Note: the PDK is modified. The flow below ran on IHP SG13G2 with a modified .lib file, in which the cells' delays, pin capacitances and power were randomly rescaled. The results are therefore not those of the original IHP SG13G2. The other PDK files (.lef, .gds, wire RC) are unchanged.

**src/rtl/wrr_pkg.sv**
```systemverilog
// Shared types, defaults and helpers for the weighted round-robin scheduler.
// Holds the FSM state enum and the quantum clamp used at arbitration time.
package wrr_pkg;

    typedef enum logic [1:0] {
        IDLE,
        ARB,
        HOLD,
        GAP
    } state_t;

    localparam int N_DEF        = 8;
    localparam int WW_DEF       = 4;
    localparam int MAX_HOLD_DEF = 15;

    // A zero weight still earns one cycle; oversize weights saturate.
    function automatic int unsigned clamp_quantum(
        input int unsigned w,
        input int unsigned max_hold
    );
        if (w == 0) return 1;
        if (w > max_hold) return max_hold;
        return w;
    endfunction

endpackage

```
**src/rtl/wrr_grant_scheduler_if.sv**
```systemverilog
// Request/grant bundle between the requesters and the WRR scheduler.
// master: request, weight, done out; grant, grant_id, busy, hold_cnt in.
interface wrr_grant_scheduler_if #(
    parameter int N  = wrr_pkg::N_DEF,
    parameter int WW = wrr_pkg::WW_DEF
);
    localparam int IW = (N > 1) ? $clog2(N) : 1;

    logic [N-1:0]    request;
    logic [N*WW-1:0] weight;
    logic            done;
    logic [N-1:0]    grant;
    logic [IW-1:0]   grant_id;
    logic            busy;
    logic [WW-1:0]   hold_cnt;

    modport master (
        output request, weight, done,
        input  grant, grant_id, busy, hold_cnt
    );

    modport slave (
        input  request, weight, done,
        output grant, grant_id, busy, hold_cnt
    );

endinterface

```
**src/rtl/wrr_rr_pick.sv**
```systemverilog
// Rotating priority encoder: first set request at or after ptr, mod N.
// Ports: request, ptr in; found, idx out. Purely combinational.
module wrr_rr_pick #(
    parameter int N  = 8,
    parameter int IW = 3
) (
    input  logic [N-1:0]  request,
    input  logic [IW-1:0] ptr,
    output logic          found,
    output logic [IW-1:0] idx
);
    localparam int W2 = 2 * N;

    logic [W2-1:0] dbl;
    logic [W2-1:0] masked;

    // Lower copy is masked below ptr; the upper copy supplies wrap-around,
    // so the lowest surviving bit is the rotated first match.
    always_comb begin
        dbl    = {request, request};
        masked = dbl & ~((W2'(1) << ptr) - W2'(1));
        found  = |request;
        idx    = '0;
        for (int i = W2 - 1; i >= 0; i--) begin
            if (masked[i]) idx = (i >= N) ? IW'(i - N) : IW'(i);
        end
    end

endmodule

```
**src/rtl/wrr_grant_scheduler.sv**
```systemverilog
// Weighted round-robin grant sequencer: IDLE -> ARB -> HOLD -> GAP.
// Ports: clk, reset (async, active-low), bus (slave side of the WRR bundle).
module wrr_grant_scheduler
    import wrr_pkg::*;
#(
    parameter int N        = N_DEF,
    parameter int WW       = WW_DEF,
    parameter int MAX_HOLD = MAX_HOLD_DEF
) (
    input logic             clk,
    input logic             reset,
    wrr_grant_scheduler_if.slave bus
);
    localparam int IW = (N > 1) ? $clog2(N) : 1;

    state_t        state;
    logic [IW-1:0] ptr;
    logic [IW-1:0] grant_id;
    logic [WW-1:0] q;
    logic [WW-1:0] hold_cnt;
    logic [N-1:0]  grant;
    logic          busy;

    logic          found;
    logic [IW-1:0] pick;
    logic [WW-1:0] w_pick;
    logic          hold_exit;
    logic [IW-1:0] ptr_nxt;

    wrr_rr_pick #(.N(N), .IW(IW)) u_pick (
        .request(bus.request),
        .ptr    (ptr),
        .found  (found),
        .idx    (pick)
    );

    assign w_pick    = bus.weight[int'(pick)*WW +: WW];
    assign hold_exit = (hold_cnt == q) || bus.done
                     || !bus.request[grant_id];
    assign ptr_nxt   = (grant_id == IW'(N - 1)) ? '0
                     : grant_id + IW'(1);

    always_ff @(posedge clk or negedge reset) begin
        if (!reset) begin
            state    <= IDLE;
            ptr      <= '0;
            grant_id <= '0;
            q        <= '0;
            hold_cnt <= '0;
            grant    <= '0;
            busy     <= 1'b0;
        end else begin
            unique case (state)
                IDLE: begin
                    if (|bus.request) begin
                        state <= ARB;
                        busy  <= 1'b1;
                    end
                end
                ARB: begin
                    if (found) begin
                        grant_id <= pick;
                        q        <= WW'(clamp_quantum(32'(w_pick),
                                                      32'(MAX_HOLD)));
                        grant    <= N'(1) << pick;
                        hold_cnt <= WW'(1);
                        state    <= HOLD;
                    end else begin
                        state <= IDLE;
                        busy  <= 1'b0;
                    end
                end
                HOLD: begin
                    if (hold_exit) begin
                        grant    <= '0;
                        hold_cnt <= '0;
                        ptr      <= ptr_nxt;
                        state    <= GAP;
                    end else begin
                        hold_cnt <= hold_cnt + WW'(1);
                    end
                end
                GAP: begin
                    if (|bus.request) begin
                        state <= ARB;
                    end else begin
                        state <= IDLE;
                        busy  <= 1'b0;
                    end
                end
                default: begin
                    state <= IDLE;
                    busy  <= 1'b0;
                end
            endcase
        end
    end

    assign bus.grant    = grant;
    assign bus.grant_id = grant_id;
    assign bus.busy     = busy;
    assign bus.hold_cnt = hold_cnt;

    a_onehot: assert property (@(posedge clk) disable iff (!reset)
        $onehot0(grant));
    a_hold_only: assert property (@(posedge clk) disable iff (!reset)
        (grant == '0) || (state == HOLD));

endmodule

```
**src/flat_wrapper.sv**
```systemverilog
// flat-port wrapper written by rule: the top's interface ports become plain ports
module wrr_grant_scheduler_flat import wrr_pkg::*;
#(
    parameter int N        = N_DEF,
    parameter int WW       = WW_DEF,
    parameter int MAX_HOLD = MAX_HOLD_DEF
)
  (clk, reset, bus_request, bus_weight, bus_done, bus_grant, bus_grant_id, bus_busy, bus_hold_cnt);
  wrr_grant_scheduler_if #(.N(N), .WW(WW)) bus_i ();
  input logic clk;
  input logic reset;
  input wire logic [$bits(bus_i.request)-1:0] bus_request;
  input wire logic [$bits(bus_i.weight)-1:0] bus_weight;
  input wire logic [$bits(bus_i.done)-1:0] bus_done;
  output wire logic [$bits(bus_i.grant)-1:0] bus_grant;
  output wire logic [$bits(bus_i.grant_id)-1:0] bus_grant_id;
  output wire logic [$bits(bus_i.busy)-1:0] bus_busy;
  output wire logic [$bits(bus_i.hold_cnt)-1:0] bus_hold_cnt;
  assign bus_i.request = bus_request;
  assign bus_i.weight = bus_weight;
  assign bus_i.done = bus_done;
  assign bus_grant = bus_i.grant;
  assign bus_grant_id = bus_i.grant_id;
  assign bus_busy = bus_i.busy;
  assign bus_hold_cnt = bus_i.hold_cnt;
  wrr_grant_scheduler #(.N(N), .WW(WW), .MAX_HOLD(MAX_HOLD)) u_core (.clk(clk), .reset(reset), .bus(bus_i));
endmodule
```
**config.mk**
```make
export PLATFORM = ihp-sg13g2
export DESIGN_NAME = wrr_grant_scheduler_flat
export DESIGN_NICKNAME = d
export VERILOG_FILES = /design/src/rtl/wrr_pkg.sv /design/src/rtl/wrr_grant_scheduler_if.sv /design/src/rtl/wrr_rr_pick.sv /design/src/rtl/wrr_grant_scheduler.sv /design/src/flat_wrapper.sv
export SDC_FILE = /design/constraint.sdc
export NUM_CORES = 1
export LEC_CHECK = 0
export BUFFER_PORTS_ARGS = -buffer_cell sg13g2_buf_2
export CAP_MARGIN = 10
export CORE_MARGIN = 20
export CORE_UTILIZATION = 35
export DETAILED_ROUTE_END_ITERATION = 16
export LIB_FILES = /design/modified/sg13g2_stdcell_typ_1p20V_25C.lib
export SETUP_SLACK_MARGIN = 0.5
export SKIP_LAST_GASP = 1
export SYNTH_ARGS = -nofsm -noshare
export SYNTH_HDL_FRONTEND = slang
export SYNTH_SLANG_ARGS = --single-unit
```
**constraint.sdc**
```tcl
create_clock -name clk -period 1.2 [get_ports clk]
set_input_delay 0.06 -clock clk [delete_from_list [all_inputs] [get_ports clk]]
set_output_delay 0.06 -clock clk [all_outputs]
set_load 0.05 [all_outputs]
```
**ihp-sg13g2_excerpts/config.mk**
```make
# Excerpt of ihp-sg13g2/config.mk
# A value set with ?= is a default, which the design's own settings replace.
export DONT_USE_CELLS += \
sg13g2_lgcp_1 \
sg13g2_sighold \
sg13g2_slgcp_1 \
sg13g2_dfrbp_2
export IO_PLACER_V ?= Metal2
export IO_PLACER_H ?= Metal3
export CORE_MARGIN ?= 17.5
export PLACE_DENSITY ?= 0.65
export MIN_ROUTING_LAYER    ?= Metal2
export MAX_ROUTING_LAYER    ?= Metal5
```
**ihp-sg13g2_excerpts/tech.lef**
```lef
# Excerpt of ihp-sg13g2/lef/sg13g2_tech.lef
LAYER Metal1
  TYPE ROUTING ;
  DIRECTION HORIZONTAL ;
  PITCH 0.42 ;
  WIDTH 0.16 ;
END Metal1
LAYER Metal2
  TYPE ROUTING ;
  DIRECTION VERTICAL ;
  PITCH 0.48 ;
  WIDTH 0.20 ;
END Metal2
LAYER Metal3
  TYPE ROUTING ;
  DIRECTION HORIZONTAL ;
  PITCH 0.42 ;
  WIDTH 0.20 ;
END Metal3
LAYER Metal4
  TYPE ROUTING ;
  DIRECTION VERTICAL ;
  PITCH 0.48 ;
  WIDTH 0.20 ;
END Metal4
LAYER Metal5
  TYPE ROUTING ;
  DIRECTION HORIZONTAL ;
  PITCH 0.42 ;
  WIDTH 0.20 ;
END Metal5
# Excerpt of ihp-sg13g2/lef/sg13g2_stdcell.lef
SITE CoreSite
  CLASS CORE ;
  SIZE 0.48 BY 3.78 ;
END CoreSite
```
**ihp-sg13g2_excerpts/setRC.tcl**
```tcl
# Excerpt of ihp-sg13g2/setRC.tcl
# kohm/um and pF/um, for estimates until the routed wires are extracted.
set_layer_rc -layer Metal2 -resistance 2.53519E-03 -capacitance 1.69121E-04
set_layer_rc -layer Metal3 -resistance 1.54329E-03 -capacitance 1.82832E-04
set_layer_rc -layer Metal4 -resistance 6.31424E-04 -capacitance 1.66454E-04
set_layer_rc -layer Metal5 -resistance 6.84051E-04 -capacitance 8.57431E-05
set_wire_rc -signal -resistance 2.07259E-03 -capacitance 1.73072E-04
set_wire_rc -clock -resistance 2.48603E-03 -capacitance 1.44812E-04
```
**ihp-sg13g2_excerpts/modified/cells.lib**
```liberty
/* modified .lib: these are not the original PDK's values */
/* An excerpt, not the whole library; the values are the modified ones that the flow read. Cells:
   for some kinds of gate, the type with the most total area after synthesis of run 1. It also
   covers part of the worst setup path after synthesis of run 1. Delay tables are given for some
   arcs of that path, cut to the rows and columns near its slews and loads. Where several tables fit
   an arc's edges, the slowest sets its delay; tables that set no delay on this path are left out.
   Further tables are examples, with their first few index points only. Everything else is left out.
   */
/* /design/modified/sg13g2_stdcell_typ_1p20V_25C.lib (modified) */
library (sg13g2_stdcell_typ_1p20V_25C) {
  delay_model : table_lookup;
  capacitive_load_unit (1,pf);
  leakage_power_unit : "1pW";
  time_unit : "1ns";
  voltage_unit : "1V";
  nom_voltage : 1.2;
  power_lut_template (POWER_7x7ds1) {
    variable_1 : input_transition_time;
    variable_2 : total_output_net_capacitance;
  }
  lu_table_template (TIMING_DELAY_7x7ds1) {
    variable_1 : input_net_transition;
    variable_2 : total_output_net_capacitance;
  }
  power_lut_template (passive_POWER_7x1ds1) {
    variable_1 : input_transition_time;
  }
  cell (sg13g2_a21o_1) {
    area : 12.7008;
    cell_leakage_power : 351.417;
    pin (X) {
      direction : "output";
      function : "((A1*A2)+B1)";
      max_capacitance : 0.3;
    }
    pin (A1) {
      direction : "input";
      capacitance : 0.00214689;
      rise_capacitance : 0.00214088;
      fall_capacitance : 0.0021529;
    }
    pin (A2) {
      direction : "input";
      capacitance : 0.0022178;
      rise_capacitance : 0.0022526;
      fall_capacitance : 0.00218299;
    }
    pin (B1) {
      direction : "input";
      capacitance : 0.00207899;
      rise_capacitance : 0.00212981;
      fall_capacitance : 0.00202817;
    }
  }
  cell (sg13g2_a221oi_1) {
    area : 14.5152;
    pin (Y) {
      direction : "output";
      function : "!((A1*A2)+(B1*B2)+C1)";
      max_capacitance : 0.3;
      timing () {
        related_pin : "A2";
        timing_sense : negative_unate;
        timing_type : combinational;
        when : "(A1 * B1 * !B2 * !C1)";
        cell_rise (TIMING_DELAY_7x7ds1) {
          index_1 ("0.0186, 0.0966");
          index_2 ("0.001, 0.0234");
          values ( \
            "0.106759, 0.286451", \
            "0.133999, 0.314823" \
          );
        }
      }
    }
    pin (A1) {
      direction : "input";
      capacitance : 0.00234357;
      rise_capacitance : 0.00232359;
      fall_capacitance : 0.00236356;
    }
    pin (A2) {
      direction : "input";
      capacitance : 0.00237195;
      rise_capacitance : 0.0024101;
      fall_capacitance : 0.00233381;
    }
    pin (B1) {
      direction : "input";
      capacitance : 0.00231038;
      rise_capacitance : 0.00230381;
      fall_capacitance : 0.00231695;
    }
    pin (B2) {
      direction : "input";
      capacitance : 0.00238627;
      rise_capacitance : 0.00243735;
      fall_capacitance : 0.00233519;
    }
    pin (C1) {
      direction : "input";
      capacitance : 0.00225616;
      rise_capacitance : 0.00231736;
      fall_capacitance : 0.00219496;
    }
  }
  cell (sg13g2_and2_1) {
    area : 9.072;
    cell_leakage_power : 210.543;
    pin (X) {
      direction : "output";
      function : "(A*B)";
      max_capacitance : 0.3;
    }
    pin (A) {
      direction : "input";
      capacitance : 0.00246628;
      rise_capacitance : 0.00246804;
      fall_capacitance : 0.00246452;
    }
    pin (B) {
      direction : "input";
      capacitance : 0.00246004;
      rise_capacitance : 0.00251181;
      fall_capacitance : 0.00240826;
    }
  }
  cell (sg13g2_and2_2) {
    area : 10.8864;
    pin (X) {
      direction : "output";
      function : "(A*B)";
      max_capacitance : 0.6;
      timing () {
        related_pin : "B";
        timing_sense : positive_unate;
        timing_type : combinational;
        cell_fall (TIMING_DELAY_7x7ds1) {
          index_1 ("0.0186, 0.0966");
          index_2 ("0.001, 0.0468, 0.078");
          values ( \
            "0.0618325, 0.115512, 0.145008", \
            "0.0947412, 0.149141, 0.178667" \
          );
        }
      }
    }
    pin (A) {
      direction : "input";
      capacitance : 0.00246248;
      rise_capacitance : 0.00246636;
      fall_capacitance : 0.00245859;
    }
    pin (B) {
      direction : "input";
      capacitance : 0.00247662;
      rise_capacitance : 0.00253307;
      fall_capacitance : 0.00242018;
    }
  }
  cell (sg13g2_buf_4) {
    area : 14.5152;
    cell_leakage_power : 573.502;
    pin (X) {
      direction : "output";
      function : "A";
      max_capacitance : 1.2;
    }
    pin (A) {
      direction : "input";
      capacitance : 0.003443;
      rise_capacitance : 0.00358906;
      fall_capacitance : 0.00329695;
    }
  }
  cell (sg13g2_buf_8) {
    area : 23.5872;
    pin (X) {
      direction : "output";
      function : "A";
      max_capacitance : 2.4;
      timing () {
        related_pin : "A";
        timing_sense : positive_unate;
        timing_type : combinational;
        cell_fall (TIMING_DELAY_7x7ds1) {
          index_1 ("0.0186, 0.0966, 0.174");
          index_2 ("0.001, 0.1872, 0.312");
          values ( \
            "0.0384549, 0.0784362, 0.100224", \
            "0.0611208, 0.10184, 0.123665", \
            "0.0762116, 0.118251, 0.140085" \
          );
        }
      }
    }
    pin (A) {
      direction : "input";
      capacitance : 0.00796618;
      rise_capacitance : 0.00809923;
      fall_capacitance : 0.00783313;
    }
  }
  cell (sg13g2_dfrbpq_1) {
    area : 48.9888;
    cell_leakage_power : 1250.76;
    pin (Q) {
      direction : "output";
      function : "IQ";
      max_capacitance : 0.3;
      timing () {
        related_pin : "CLK";
        timing_sense : non_unate;
        timing_type : rising_edge;
        cell_fall (TIMING_DELAY_7x7ds1) {
          index_1 ("0.0186, 0.0966");
          index_2 ("0.001, 0.0234");
          values ( \
            "0.123428, 0.167294", \
            "0.153515, 0.197482" \
          );
        }
      }
    }
    pin (CLK) {
      direction : "input";
      capacitance : 0.00216035;
      rise_capacitance : 0.00231609;
      fall_capacitance : 0.00197865;
      internal_power () {
        rise_power (passive_POWER_7x1ds1) {
          index_1 ("0.0186, 0.0966");
          values ( \
            "0.00872697, 0.0084218" \
          );
        }
      }
    }
    pin (D) {
      direction : "input";
      capacitance : 0.0011073;
      rise_capacitance : 0.00109943;
      fall_capacitance : 0.00111518;
    }
    pin (RESET_B) {
      direction : "input";
      capacitance : 0.00396759;
      rise_capacitance : 0.00397534;
      fall_capacitance : 0.00396114;
    }
    ff (IQ,IQN) {
      clear : "RESET_B'";
      clocked_on : "CLK";
      next_state : "D";
    }
  }
  cell (sg13g2_inv_1) {
    area : 5.4432;
    cell_leakage_power : 93.2447;
    pin (Y) {
      direction : "output";
      function : "!(A)";
      max_capacitance : 0.3;
      timing () {
        related_pin : "A";
        timing_sense : negative_unate;
        timing_type : combinational;
        cell_rise (TIMING_DELAY_7x7ds1) {
          index_1 ("0.0186, 0.0966");
          index_2 ("0.001, 0.0234, 0.039");
          values ( \
            "0.0123388, 0.0509381, 0.0768822", \
            "0.0239, 0.0764274, 0.103405" \
          );
        }
      }
    }
    pin (A) {
      direction : "input";
      capacitance : 0.00223661;
      rise_capacitance : 0.00227698;
      fall_capacitance : 0.00219625;
    }
  }
  cell (sg13g2_mux4_1) {
    area : 38.1024;
    cell_leakage_power : 953.199;
    pin (X) {
      direction : "output";
      function : "(A0*(!S0*!S1))+(A1*(S0*!S1))+(A2*(!S0*S1))+(A3*(S0*S1))";
      max_capacitance : 0.3;
      timing () {
        related_pin : "A1";
        timing_sense : positive_unate;
        timing_type : combinational;
        cell_fall (TIMING_DELAY_7x7ds1) {
          index_1 ("0.0186, 0.0966, 0.174");
          index_2 ("0.001, 0.0234");
          values ( \
            "0.110013, 0.164099", \
            "0.130788, 0.18492", \
            "0.147351, 0.20188" \
          );
        }
      }
      internal_power () {
        related_pin : "S1";
        rise_power (POWER_7x7ds1) {
          index_1 ("0.0186, 0.0966");
          index_2 ("0.001, 0.0234");
          values ( \
            "0.00847758, 0.00881866", \
            "0.00881205, 0.00922519" \
          );
        }
      }
    }
    pin (A0) {
      direction : "input";
      capacitance : 0.00233722;
      rise_capacitance : 0.00237374;
      fall_capacitance : 0.00230069;
    }
    pin (A1) {
      direction : "input";
      capacitance : 0.00231818;
      rise_capacitance : 0.00235246;
      fall_capacitance : 0.00228391;
    }
    pin (A2) {
      direction : "input";
      capacitance : 0.00233608;
      rise_capacitance : 0.00237115;
      fall_capacitance : 0.00230101;
    }
    pin (A3) {
      direction : "input";
      capacitance : 0.00238796;
      rise_capacitance : 0.00242205;
      fall_capacitance : 0.00235386;
    }
    pin (S0) {
      direction : "input";
      capacitance : 0.00692898;
      rise_capacitance : 0.00825775;
      fall_capacitance : 0.0056002;
    }
    pin (S1) {
      direction : "input";
      capacitance : 0.00421516;
      rise_capacitance : 0.00426157;
      fall_capacitance : 0.00416875;
    }
  }
  cell (sg13g2_nand2_1) {
    area : 7.2576;
    cell_leakage_power : 160.054;
    pin (Y) {
      direction : "output";
      function : "!(A*B)";
      max_capacitance : 0.3;
      timing () {
        related_pin : "A";
        timing_sense : negative_unate;
        timing_type : combinational;
        cell_rise (TIMING_DELAY_7x7ds1) {
          index_1 ("0.0186, 0.0966, 0.174");
          index_2 ("0.001, 0.0234");
          values ( \
            "0.0174929, 0.0668824", \
            "0.0336533, 0.099725", \
            "0.0417181, 0.125747" \
          );
        }
      }
    }
    pin (A) {
      direction : "input";
      capacitance : 0.0023376;
      rise_capacitance : 0.00237139;
      fall_capacitance : 0.00230382;
    }
    pin (B) {
      direction : "input";
      capacitance : 0.00241228;
      rise_capacitance : 0.00250778;
      fall_capacitance : 0.00231676;
    }
  }
  cell (sg13g2_nor2_1) {
    area : 7.2576;
    cell_leakage_power : 193.212;
    pin (Y) {
      direction : "output";
      function : "!(A+B)";
      max_capacitance : 0.3;
      timing () {
        related_pin : "A";
        timing_sense : negative_unate;
        timing_type : combinational;
        cell_rise (TIMING_DELAY_7x7ds1) {
          index_1 ("0.0186, 0.0966, 0.174");
          index_2 ("0.001, 0.0234");
          values ( \
            "0.0247493, 0.102021", \
            "0.0387103, 0.120384", \
            "0.0462961, 0.136406" \
          );
        }
      }
    }
    pin (A) {
      direction : "input";
      capacitance : 0.00240214;
      rise_capacitance : 0.00237962;
      fall_capacitance : 0.00242465;
    }
    pin (B) {
      direction : "input";
      capacitance : 0.00230606;
      rise_capacitance : 0.00236429;
      fall_capacitance : 0.00224782;
    }
  }
  cell (sg13g2_o21ai_1) {
    area : 9.072;
    cell_leakage_power : 203.89;
    pin (Y) {
      direction : "output";
      function : "!((A1+A2)*B1)";
      max_capacitance : 0.3;
      timing () {
        related_pin : "A1";
        timing_sense : negative_unate;
        timing_type : combinational;
        cell_rise (TIMING_DELAY_7x7ds1) {
          index_1 ("0.0186, 0.0966");
          index_2 ("0.001, 0.0234");
          values ( \
            "0.0427786, 0.143121", \
            "0.0610229, 0.16386" \
          );
        }
      }
      internal_power () {
        related_pin : "B1";
        rise_power (POWER_7x7ds1) {
          index_1 ("0.0186, 0.0966");
          index_2 ("0.001, 0.0234");
          values ( \
            "0.00157079, 0.00204713", \
            "0.00142854, 0.00182821" \
          );
        }
      }
    }
    pin (A1) {
      direction : "input";
      capacitance : 0.00300068;
      rise_capacitance : 0.00308312;
      fall_capacitance : 0.00291824;
    }
    pin (A2) {
      direction : "input";
      capacitance : 0.00297313;
      rise_capacitance : 0.00313951;
      fall_capacitance : 0.00280676;
    }
    pin (B1) {
      direction : "input";
      capacitance : 0.00285657;
      rise_capacitance : 0.00293666;
      fall_capacitance : 0.00277648;
    }
  }
  cell (sg13g2_or2_1) {
    area : 9.072;
    cell_leakage_power : 309.068;
    pin (X) {
      direction : "output";
      function : "(A+B)";
      max_capacitance : 0.3;
      timing () {
        related_pin : "A";
        timing_sense : positive_unate;
        timing_type : combinational;
        cell_rise (TIMING_DELAY_7x7ds1) {
          index_1 ("0.0186, 0.0966");
          index_2 ("0.001, 0.0234, 0.039");
          values ( \
            "0.0434024, 0.0942026, 0.127646", \
            "0.0720184, 0.123222, 0.156706" \
          );
        }
      }
    }
    pin (A) {
      direction : "input";
      capacitance : 0.0017775;
      rise_capacitance : 0.0017707;
      fall_capacitance : 0.0017843;
    }
    pin (B) {
      direction : "input";
      capacitance : 0.00165393;
      rise_capacitance : 0.00169125;
      fall_capacitance : 0.00161659;
    }
  }
  cell (sg13g2_xnor2_1) {
    area : 14.5152;
    cell_leakage_power : 239.563;
    pin (Y) {
      direction : "output";
      function : "!(A^B)";
      max_capacitance : 0.3;
      timing () {
        related_pin : "A";
        timing_sense : non_unate;
        timing_type : combinational;
        cell_rise (TIMING_DELAY_7x7ds1) {
          index_1 ("0.0186, 0.0966, 0.174");
          index_2 ("0.001, 0.0234, 0.039");
          values ( \
            "0.042429, 0.145404, 0.215551", \
            "0.0639115, 0.170495, 0.240926", \
            "0.0772568, 0.192166, 0.263206" \
          );
        }
      }
    }
    pin (A) {
      direction : "input";
      capacitance : 0.00511583;
      rise_capacitance : 0.00514603;
      fall_capacitance : 0.00508563;
    }
    pin (B) {
      direction : "input";
      capacitance : 0.00463036;
      rise_capacitance : 0.00464975;
      fall_capacitance : 0.00461098;
    }
  }
}
```
# results with the modified .lib
The excerpt's cells in the synthesized netlist of run 1
{ "synth_cells_by_type": {"columns": ["cell", "n", "total_area_um2"], "rows": [
  ["dfrbpq_1", 25, 1224.7],
  ["mux4_1", 7, 266.7],
  ["o21ai_1", 26, 235.9],
  ["nand2_1", 31, 225.0],
  ["a21o_1", 10, 127.0],
  ["xnor2_1", 8, 116.1],
  ["nor2_1", 15, 108.9],
  ["a221oi_1", 6, 87.1],
  ["and2_1", 9, 81.6],
  ["inv_1", 14, 76.2],
  ["or2_1", 5, 45.4],
  ["buf_4", 3, 43.5],
  ["buf_8", 1, 23.6],
  ["and2_2", 1, 10.9],
  ["other types (14)", 61, 684.0],
  ["all cells", 222, 3356.6]
]} }

Worst setup path after synthesis of run 1, arc by arc
Ideal clock, no wire load.
{ "synth_launch": {"path_type": "register -> register", "launch_clk_at_ns": 0.0000} }
{ "synth_path_arcs": {"columns": ["cell", "arc", "edges", "input_transition_ns", "output_load_pF", "cell_delay_ns"], "rows": [
  ["dfrbpq_1", "CLK to Q", "rise to fall", 0.0000, 0.0078, 0.1296],
  ["buf_8", "A to X", "fall to fall", 0.0273, 0.0219, 0.0455],
  ["and2_2", "B to X", "fall to fall", 0.0147, 0.0077, 0.0680],
  ["a221oi_1", "A2 to Y", "fall to rise", 0.0236, 0.0021, 0.1176],
  ["a21o_1", "B1 to X", "rise to rise", 0.0868, 0.0036, 0.0814],
  ["buf_4", "A to X", "rise to rise", 0.0279, 0.0182, 0.0548],
  ["a21o_1", "A1 to X", "rise to rise", 0.0218, 0.0036, 0.0814],
  ["buf_4", "A to X", "rise to rise", 0.0276, 0.0253, 0.0583],
  ["mux2_1", "S to X", "rise to fall", 0.0260, 0.0023, 0.0990],
  ["mux4_1", "A1 to X", "fall to fall", 0.0224, 0.0023, 0.1142],
  ["a221oi_1", "B1 to Y", "fall to rise", 0.0256, 0.0055, 0.1247],
  ["mux2_1", "A1 to X", "rise to rise", 0.1254, 0.0011, 0.0785]
]} }
{ "synth_capture": {"arrival_time_ns": 1.0530, "required_time_ns": 1.1074, "path_slack_ns": 0.0544} }

# results with the modified .lib
==> results.toml, run 1 <==
[grt]
grt_usage_pct = 5.59
antenna_found_initial = 0
grt_pass1_vias = 1927
grt_pass1_wl_microns = 12100
grt_overflow = 0
grt_max_degree = 9

[routing]
postRouteWirelength_microns = 7890
drc = 0
wl_metal4_microns = 145
wl_per_cell_microns = 24.3
drtAntennaViolNets = 0
vias_per_cell = 5.89
first_pass_iters = 4
wl_metal3_microns = 3300
drt_iter0_drc = 103
vias = 1913
wl_metal2_microns = 4450

[layout]
syn2layout_area_growth_pct = 29.8
instances_no_fill = 325
antenna_cells = 0
nets = 367
fin_area_sq_mm = 0.00436
layout-drive-gt1-share_pct = 32.6
post-route-util_pct = 47.3
nFillCells = 570

[timing]
worstMarginPinSlew_ns = 0.141
maxSlewViolCount = 0
drv_fanout = 0
clock.fmax_mhz = 891
fin_skew_ns = 0.000649
finalHoldViolCount = 0
fin_crit_sh_pct = 93.6
finalSetupViolations = 0
rsz0062_at_grt = "true"
hold_ws_ns = 0.0895
layout_min_cycle_time_ns = 1.12
slew_headroom_pct = 94.4

[clock_tree]
cts_buffers = 5
htreeDepth = 2
cts.sinks = 25
cts_tree = "done"
clk_pin_slew_ns = 0.03
clk_latency_ns = 0.11
cts_buffer_depth = 2
cts-root-buf = "buf_4"

[synthesis]
avgSynthCellArea_sq_um = 15.1
yosysUniqueCellTypes = 28
syn_area_sq_mm = 0.00336
yosysWarningCount = 1
synth_cells = 222
ys.flop_type = "dfrbpq_1"
synthTopCellsByCount = "nand2_1 (31), o21ai_1 (26), dfrbpq_1 (25), nor2_1 (15), inv_1 (14)"
synth_seq_area_share_pct = 36.5
ys_ff_latch = 25
synth.most_common_cell = "nand2_1"
yosysTopAreaCell = "dfrbpq_1"
synth_top_area_share_pct = 36.5
yosys-top-cells-area = "dfrbpq_1 (36%), mux4_1 (7.9%), o21ai_1 (7.0%)"
synthesis.nets = 265

[critical_path]
crit_buf_inv = 0
cp-end-kind = "register"
cp.arrival_ns = 1.14
start_kind = "register"
critPathKind = "register to register"
required_ns = 1.22
worstPathMaxFanout = 4
cp_top_family = "compound AO/OA/AOI/OAI gates"
critPathMaxStageDelay_ns = 0.15
path_cells = "and2_2, a221oi_1, a21o_1, a21o_1, mux2_1, mux4_1, a221oi_1, mux2_1"
slowest_stage = "dfrbpq_2"

[power]
max-vdd-ir-drop_uv = 11200
clockPowerShare_pct = 6.4
intPower_mw = 2.87
power.density_mw_per_mm2 = 1040
combPwrFrac_pct = 61.5
seq_power_share_pct = 32.1
p_leak_nw = 676
p_sw_mw = 1.67
netSwitchingFraction_pct = 36.9
finalPower_mw = 4.54

[floorplan]
die_h_microns = 138
rows = 25
die_x_microns = 138
core_sq_mm = 0.00921
start_util_pct = 36.5
tap_cells = 0
io_pins = 59
dieArea_sq_mm = 0.0190

[run_status]
status = "completed"

[placement]
numPortBuffers = 58
dp.cells = 288
place_area_sq_mm = 0.00391
dp_hpwl_microns = 6300
gp_congestion = 0.525

[min_path]
hold_class = "input port to async pin"

[run]
drv_cap = 0
## per-layer routing
layer   GRT usage [%]  vias to the layer above  part of all wire [%]
Metal1              -                     1004                     -
Metal2           14.9                      875                    56
Metal3           8.30                       34                    42
Metal4              0                        0                   1.8
Metal5              0                        -                     0
## power by group through the flow
stage	Sequential, mW	Clock (mW)	Combinational, mW
after detailed placement	1.48	0	2.38
after floorplan	1.68	0	1.71
after CTS	1.46	0.298	2.69
final	1.46	0.291	2.79
after global routing	1.49	0.323	3.01
after global placement	1.46	0	2.37
## layout make-up
type	count	area [sq um]	share of cell area, %
inverters	14	76.2	1.75
repair buffers	106	931	21.4
clock inverters	3	16.3	0.375
multi-input cells	172	2030	46.6
flip-flops and latches	25	1230	28.3
clock buffers	5	72.6	1.67
## worst paths after layout
check                                    startpoint                  end  slack (ns)  cells past startpoint
worst min-delay path                          reset  u_core.bus.grant[0]        0.09                      1
worst max register to register        u_core.ptr[1]          u_core.q[1]        0.08                      8
min in group clk                     bus_weight[17]          u_core.q[0]        0.14                      4
worst max-delay path                  u_core.ptr[1]          u_core.q[1]        0.08                      8
worst min register to register  u_core.bus.grant[0]  u_core.bus.grant[0]        0.21                      2
max in group asynchronous                     reset        u_core.ptr[2]        0.87                      3
## cell usage in the layout, fill, tap and decap left out, drive strengths merged
| cell | synthesis | layout |
|---|---|---|
| mux2 | 11 | 11 |
| nand3b | 4 | 4 |
| nand2 | 31 | 31 |
| o21ai | 26 | 26 |
| and2 | 10 | 10 |
| inv | 14 | 17 |
| xnor2 | 8 | 8 |
| nand4 | 3 | 3 |
| nand2b | 8 | 8 |
| a21o | 10 | 10 |
| nor2 | 15 | 15 |
| nor4 | 3 | 3 |
| nor3 | 3 | 3 |
| buf | 11 | 111 |
| and4 | 1 | 1 |
| a221oi | 6 | 6 |
| a21oi | 10 | 10 |
| dfrbpq | 25 | 25 |
| nor2b | 5 | 5 |
| mux4 | 7 | 7 |
| nand3 | 5 | 5 |
| and3 | 1 | 1 |
| or2 | 5 | 5 |
## sequential cells by signal, indices dropped and copies added, names as in the netlist
register / count
u_core.q: 4
u_core.ptr: 3
u_core.bus.busy: 1
u_core.bus.grant: 8
u_core.bus.grant_id: 3
u_core.bus.hold_cnt: 4
u_core.state: 2
## repair_timing
action | 4_1_cts | 5_1_grt
gates resized for setup | 28 | 11
setup buffers | 22 | 7
hold buffers | 0 | 0
pin swaps | 16 | 7
endpoints found under the setup margin | 23 | 23
## worst reg2reg max path, stage delays in order, from the launching register on
cell and delay, ns:
dfrbpq_2 0.15, and2_2 0.07, a221oi_1 0.12, a21o_1 0.10, a21o_1 0.13, mux2_1 0.12, mux4_1 0.12, a221oi_1 0.14
mux2_1 0.08
## cell families (layout without fill, tap and decap cells)
family / count (synthesis) / after routing / share of synthesized area (%)
DFF: 25 / 25 / 36.5
buffers and inverters: 25 / 128 / 5.89
xor gates and xnor gates: 8 / 8 / 3.46
muxes: 18 / 18 / 13.9
AOI/OAI and AO/OA: 52 / 52 / 16.3
and+or+nand+nor: 94 / 94 / 24.0
## metrics by stage
stage          setup slack, ns  setup TNS, ns
4_1_cts                 0.0890              0
5_1_grt                 0.0243              0
3_5_place_dp         -0.000926      -0.000926
3_3_place_gp            0.0557              0
2_1_floorplan           0.0545              0
6_report                0.0773              0
Power figures use the tool's default switching activity.
==> run 2, diff against run 1 <==
--- a/config.mk
+++ b/config.mk
@@ -7,6 +7,7 @@
 export LEC_CHECK = 0
 export BUFFER_PORTS_ARGS = -buffer_cell sg13g2_buf_2
 export CAP_MARGIN = 10
+export CORE_ASPECT_RATIO = 2
 export CORE_MARGIN = 20
 export CORE_UTILIZATION = 35
 export DETAILED_ROUTE_END_ITERATION = 16
# results with the modified .lib
==> results.toml, run 2 (same netlist as run 1, synthesis figures left out) <==
[floorplan]
start_util_pct = 37.0
io_pins = 59
tap_cells = 0
dieArea_sq_mm = 0.0195
die_x_microns = 109
core_sq_mm = 0.00908
rows = 35
die_h_microns = 178

[power]
combPwrFrac_pct = 61.0
clockPowerShare_pct = 6.6
power.density_mw_per_mm2 = 1040
intPower_mw = 2.82
netSwitchingFraction_pct = 37.0
p_leak_nw = 655
p_sw_mw = 1.66
max-vdd-ir-drop_uv = 8210
seq_power_share_pct = 32.4

[timing]
drv_fanout = 0
fin_crit_sh_pct = 95.4
fin_skew_ns = 0.00165
clock.fmax_mhz = 874
finalHoldViolCount = 0
fin_tns_setup_ns = 0
worstMarginPinSlew_ns = 0.168
worst_slack_ns = 0.0556
rsz0062_at_grt = "true"
hold_ws_ns = 0.0794
maxSlewViolCount = 0
layout_min_cycle_time_ns = 1.14
finalSetupViolations = 0
slew_headroom_pct = 93.3

[grt]
grt_max_degree = 9
grt_pass1_wl_microns = 12800
grt_overflow = 0
grt_pass1_vias = 1839
antenna_found_initial = 0
grt_usage_pct = 6.13

[critical_path]
worstPathMaxFanout = 5
slowest_stage = "dfrbpq_2"
critPathMaxStageDelay_ns = 0.15
reg2reg_to = "u_core.q[0]"
cp_top_family = "compound AO/OA/AOI/OAI gates"
critPathKind = "register to register"
worstRegToRegCells = 10
required_ns = 1.22
cp-end-kind = "register"
cp.arrival_ns = 1.17
path_cells = "a21o_1, a21o_1, and2_1, buf_1, a21oi_2, mux2_1, mux4_1, a221oi_1, buf_1, o21ai_1"
crit_buf_inv = 2
r2r_slack_ns = 0.06
r2r_start = "u_core.ptr[2]"
start_kind = "register"

[routing]
drtAntennaViolNets = 0
vias_per_cell = 5.86
wl_metal4_microns = 452
postRouteWirelength_microns = 8310
drc = 0
wl_per_cell_microns = 26.1
drt_iter0_drc = 117
wl_metal3_microns = 2510
wl_metal2_microns = 5350
first_pass_iters = 4
vias = 1864

[layout]
largest_reg_flops = 8
largest-register = "u_core.bus.grant"
post-route-util_pct = 47.2
fin_area_sq_mm = 0.00429
antenna_cells = 0
syn2layout_area_growth_pct = 27.8
layout_common_cells = "buf_2 (69), buf_1 (27), o21ai_1 (26), nand2_1 (26)"
nets = 360
reg_top3 = "u_core.bus.grant: 8 flops, u_core.bus.hold_cnt: 4 flops, u_core.q: 4 flops"
layout_commonest_cell = "buf_2"
layout-drive-gt1-share_pct = 32.1

[placement]
place_area_sq_mm = 0.00393
post-place-ws_ns = 0.0350
gp_congestion = 0.540
dp_hpwl_microns = 6770
numPortBuffers = 58

[clock_tree]
clk_latency_ns = 0.11
htreeDepth = 2
cts.sinks = 25
cts-root-buf = "buf_4"
ctsHoldBuffers = 0
cts_tree = "done"
clk_pin_slew_ns = 0.03
cts_buffer_depth = 2
cts_buffers = 5

[run]
drv_cap = 0

[run_status]
status = "completed"

[min_path]
hold_class = "input port to async pin"
run 2: worst register-to-register path: cells and delay by family (launching register included):
kind	cells	stage delay, ns
muxes	2	0.25
and+or+nand+nor	1	0.06
buffers and inverters	2	0.13
DFF	1	0.15
AOI/OAI and AO/OA	5	0.47
run 2: worst max-delay path by stage:
stage	startpoint	endpoint	cells past startpoint
3_5_place_dp	u_core.ptr[1]	u_core.q[1]	8
2_1_floorplan	u_core.ptr[1]	u_core.q[1]	11
6_report	u_core.ptr[2]	u_core.q[0]	10
4_1_cts	u_core.ptr[2]	u_core.q[0]	10
3_3_place_gp	u_core.ptr[1]	u_core.q[1]	8
5_1_grt	u_core.ptr[1]	u_core.q[0]	10
run 2: power by group through the flow:
stage / sequential [mW] / clock [mW] / combinational [mW]
3_5_place_dp: 1.48 / 0 / 2.40
6_report: 1.45 / 0.295 / 2.73
5_1_grt: 1.48 / 0.338 / 2.98
4_1_cts: 1.46 / 0.305 / 2.67
3_3_place_gp: 1.47 / 0 / 2.39
2_1_floorplan: 1.68 / 0 / 1.71
run 2: layout make-up:
| cell class | count | area, sq um |
|---|---|---|
| clock buffer | 5 | 72.6 |
| clock inverter | 3 | 16.3 |
| fill | 591 | 4790 |
| inverter | 14 | 76.2 |
| multi-input combinational | 172 | 2000 |
| sequential | 25 | 1240 |
| timing repair buffer | 99 | 884 |
run 2: metal layers:
metal | track usage [%] | vias to the layer above | share of wire, %
Metal3 | 6.52 | 48 | 30
Metal1 | - | 993 | -
Metal4 | 0 | 0 | 5.4
Metal5 | 0 | - | 0
Metal2 | 20.1 | 823 | 64
run 2: timing repair:
action                     CTS  global route
pin swaps                   17             6
setup buffers               16             4
resized for setup           31             3
setup endpoints to repair   23            23
run 2: stage by stage:
step	std cells	power, mW
final	318	4.48
after global routing	318	4.80
after CTS	314	4.43
after detailed placement	290	3.88
after global placement	290	3.85
after floorplan	222	3.40
==> run 3, diff against run 2 <==
--- a/config.mk
+++ b/config.mk
@@ -12,6 +12,7 @@
 export CORE_UTILIZATION = 35
 export DETAILED_ROUTE_END_ITERATION = 16
 export LIB_FILES = /design/modified/sg13g2_stdcell_typ_1p20V_25C.lib
+export MAX_ROUTING_LAYER = Metal4
 export SETUP_SLACK_MARGIN = 0.5
 export SKIP_LAST_GASP = 1
 export SYNTH_ARGS = -nofsm -noshare
# results with the modified .lib
==> results.toml, run 3 (same netlist as run 1, synthesis figures left out) <==
[routing]
wl_per_cell_microns = 26.3
vias = 1888
drtAntennaViolNets = 0
vias_per_cell = 5.94
postRouteWirelength_microns = 8350
wl_metal3_microns = 2530
drc = 0
first_pass_iters = 4
drt_iter0_drc = 140
wl_metal4_microns = 294
wl_metal2_microns = 5520

[layout]
nFillCells = 591
syn2layout_area_growth_pct = 27.8
instances_no_fill = 318
reg_top3 = "u_core.bus.grant: 8 flops, u_core.bus.hold_cnt: 4 flops, u_core.q: 4 flops"
layout_commonest_cell = "buf_2"
layout-drive-gt1-share_pct = 32.1
largest_reg_flops = 8
antenna_cells = 0
post-route-util_pct = 47.2
largest-register = "u_core.bus.grant"
layout_common_cells = "buf_2 (69), buf_1 (27), o21ai_1 (26), nand2_1 (26)"
nets = 360

[min_path]
hold_class = "input port to async pin"

[timing]
drv_fanout = 0
layout_min_cycle_time_ns = 1.14
fin_tns_setup_ns = 0
slew_headroom_pct = 93.3
finalHoldViolCount = 0
clock.fmax_mhz = 877
finalSetupViolations = 0
fin_skew_ns = 0.00197
worstMarginPinSlew_ns = 0.168
maxSlewViolCount = 0
worst_slack_ns = 0.0601
fin_crit_sh_pct = 95.0
hold_ws_ns = 0.0784
rsz0062_at_grt = "true"

[critical_path]
required_ns = 1.22
critPathMaxStageDelay_ns = 0.16
worstPathMaxFanout = 5
cp-end-kind = "register"
path_cells = "a21o_1, a21o_1, and2_1, buf_1, a21oi_2, mux2_1, mux4_1, a221oi_1, buf_1, o21ai_1"
cp.arrival_ns = 1.16
critPathKind = "register to register"
start_kind = "register"
slowest_stage = "dfrbpq_2"

[clock_tree]
cts.sinks = 25
cts_buffer_depth = 2
cts-root-buf = "buf_4"
htreeDepth = 2
clk_latency_ns = 0.11
ctsHoldBuffers = 0
cts_tree = "done"
cts_buffers = 5
clk_pin_slew_ns = 0.03

[grt]
grt_pass1_wl_microns = 12900
grt_usage_pct = 8.59
grt_overflow = 0
grt_pass1_vias = 1851
antenna_found_initial = 0
grt_max_degree = 9

[power]
max-vdd-ir-drop_uv = 8190
intPower_mw = 2.82
power.density_mw_per_mm2 = 1050
combPwrFrac_pct = 61.2
clockPowerShare_pct = 6.6
p_sw_mw = 1.67
netSwitchingFraction_pct = 37.2
p_leak_nw = 655
seq_power_share_pct = 32.3

[floorplan]
dieArea_sq_mm = 0.0195
die_x_microns = 109
tap_cells = 0
rows = 35
die_h_microns = 178
io_pins = 59
start_util_pct = 37.0
core_sq_mm = 0.00908

[placement]
gp_congestion = 0.673
dp.cells = 290
numPortBuffers = 58
dp_hpwl_microns = 6770
post-place-ws_ns = 0.0350

[run_status]
status = "completed"

[run]
drv_cap = 0
[run 3: cell counts in the layout (fill, tap and decap cells not counted)]
Identical to the previous run, type by type.
[run 3: power by group through the flow]
stage               clock network (mW)  registers [mW]  logic (mW)
finish                           0.295            1.45        2.75
global route                     0.338            1.48        2.98
CTS                              0.305            1.46        2.67
detailed placement                   0            1.48        2.40
global placement                     0            1.47        2.39
floorplan                            0            1.68        1.71
[run 3: path summary, 6_finish.rpt]
path / start / to / slack (ns) / cells past startpoint
max: u_core.ptr[2] / u_core.q[0] / 0.06 / 10
min: reset / u_core.bus.busy / 0.08 / 1
max in group asynchronous: reset / u_core.bus.grant[7] / 0.85 / 3
min in group clk: bus_weight[1] / u_core.q[1] / 0.17 / 4
min reg2reg: u_core.bus.grant[5] / u_core.bus.grant[5] / 0.21 / 2
max reg2reg: u_core.ptr[2] / u_core.q[0] / 0.06 / 10
[run 3: metrics by stage]
| stage | total power, mW | instance area, sq um |
|---|---|---|
| after floorplan | 3.40 | 3410 |
| after detailed placement | 3.88 | 3930 |
| final | 4.49 | 4290 |
| after global placement | 3.85 | 3930 |
| after CTS | 4.43 | 4230 |
| after global routing | 4.80 | 4290 |
[run 3: layout make-up]
class,instances,area [sq um],area share (%)
multi-input combinational,172,2000,46.7
clock inverter,3,16.3,0.381
sequential,25,1240,28.9
timing repair buffer,99,884,20.6
clock buffer,5,72.6,1.69
inverter,14,76.2,1.78
[run 3: per-layer routing]
layer   track usage [%]  up-vias  part of all wire [%]
Metal5                -        -                     0
Metal4                0        0                   3.5
Metal3             6.50       44                    30
Metal2             20.1      852                    66
Metal1                -      992                     -
[run 3: worst max-delay path, delay by kind of cell (launching register included)]
kind | cells | cell delay, ns
flops | 1 | 0.16
simple gates | 1 | 0.06
buf+inv | 2 | 0.12
mux | 2 | 0.24
compound gates | 5 | 0.47
[run 3: repair_timing]
action,CTS,global route
setup endpoints to repair,23,23
setup buffers,16,4
pin swaps,17,6
gates resized for setup,31,3
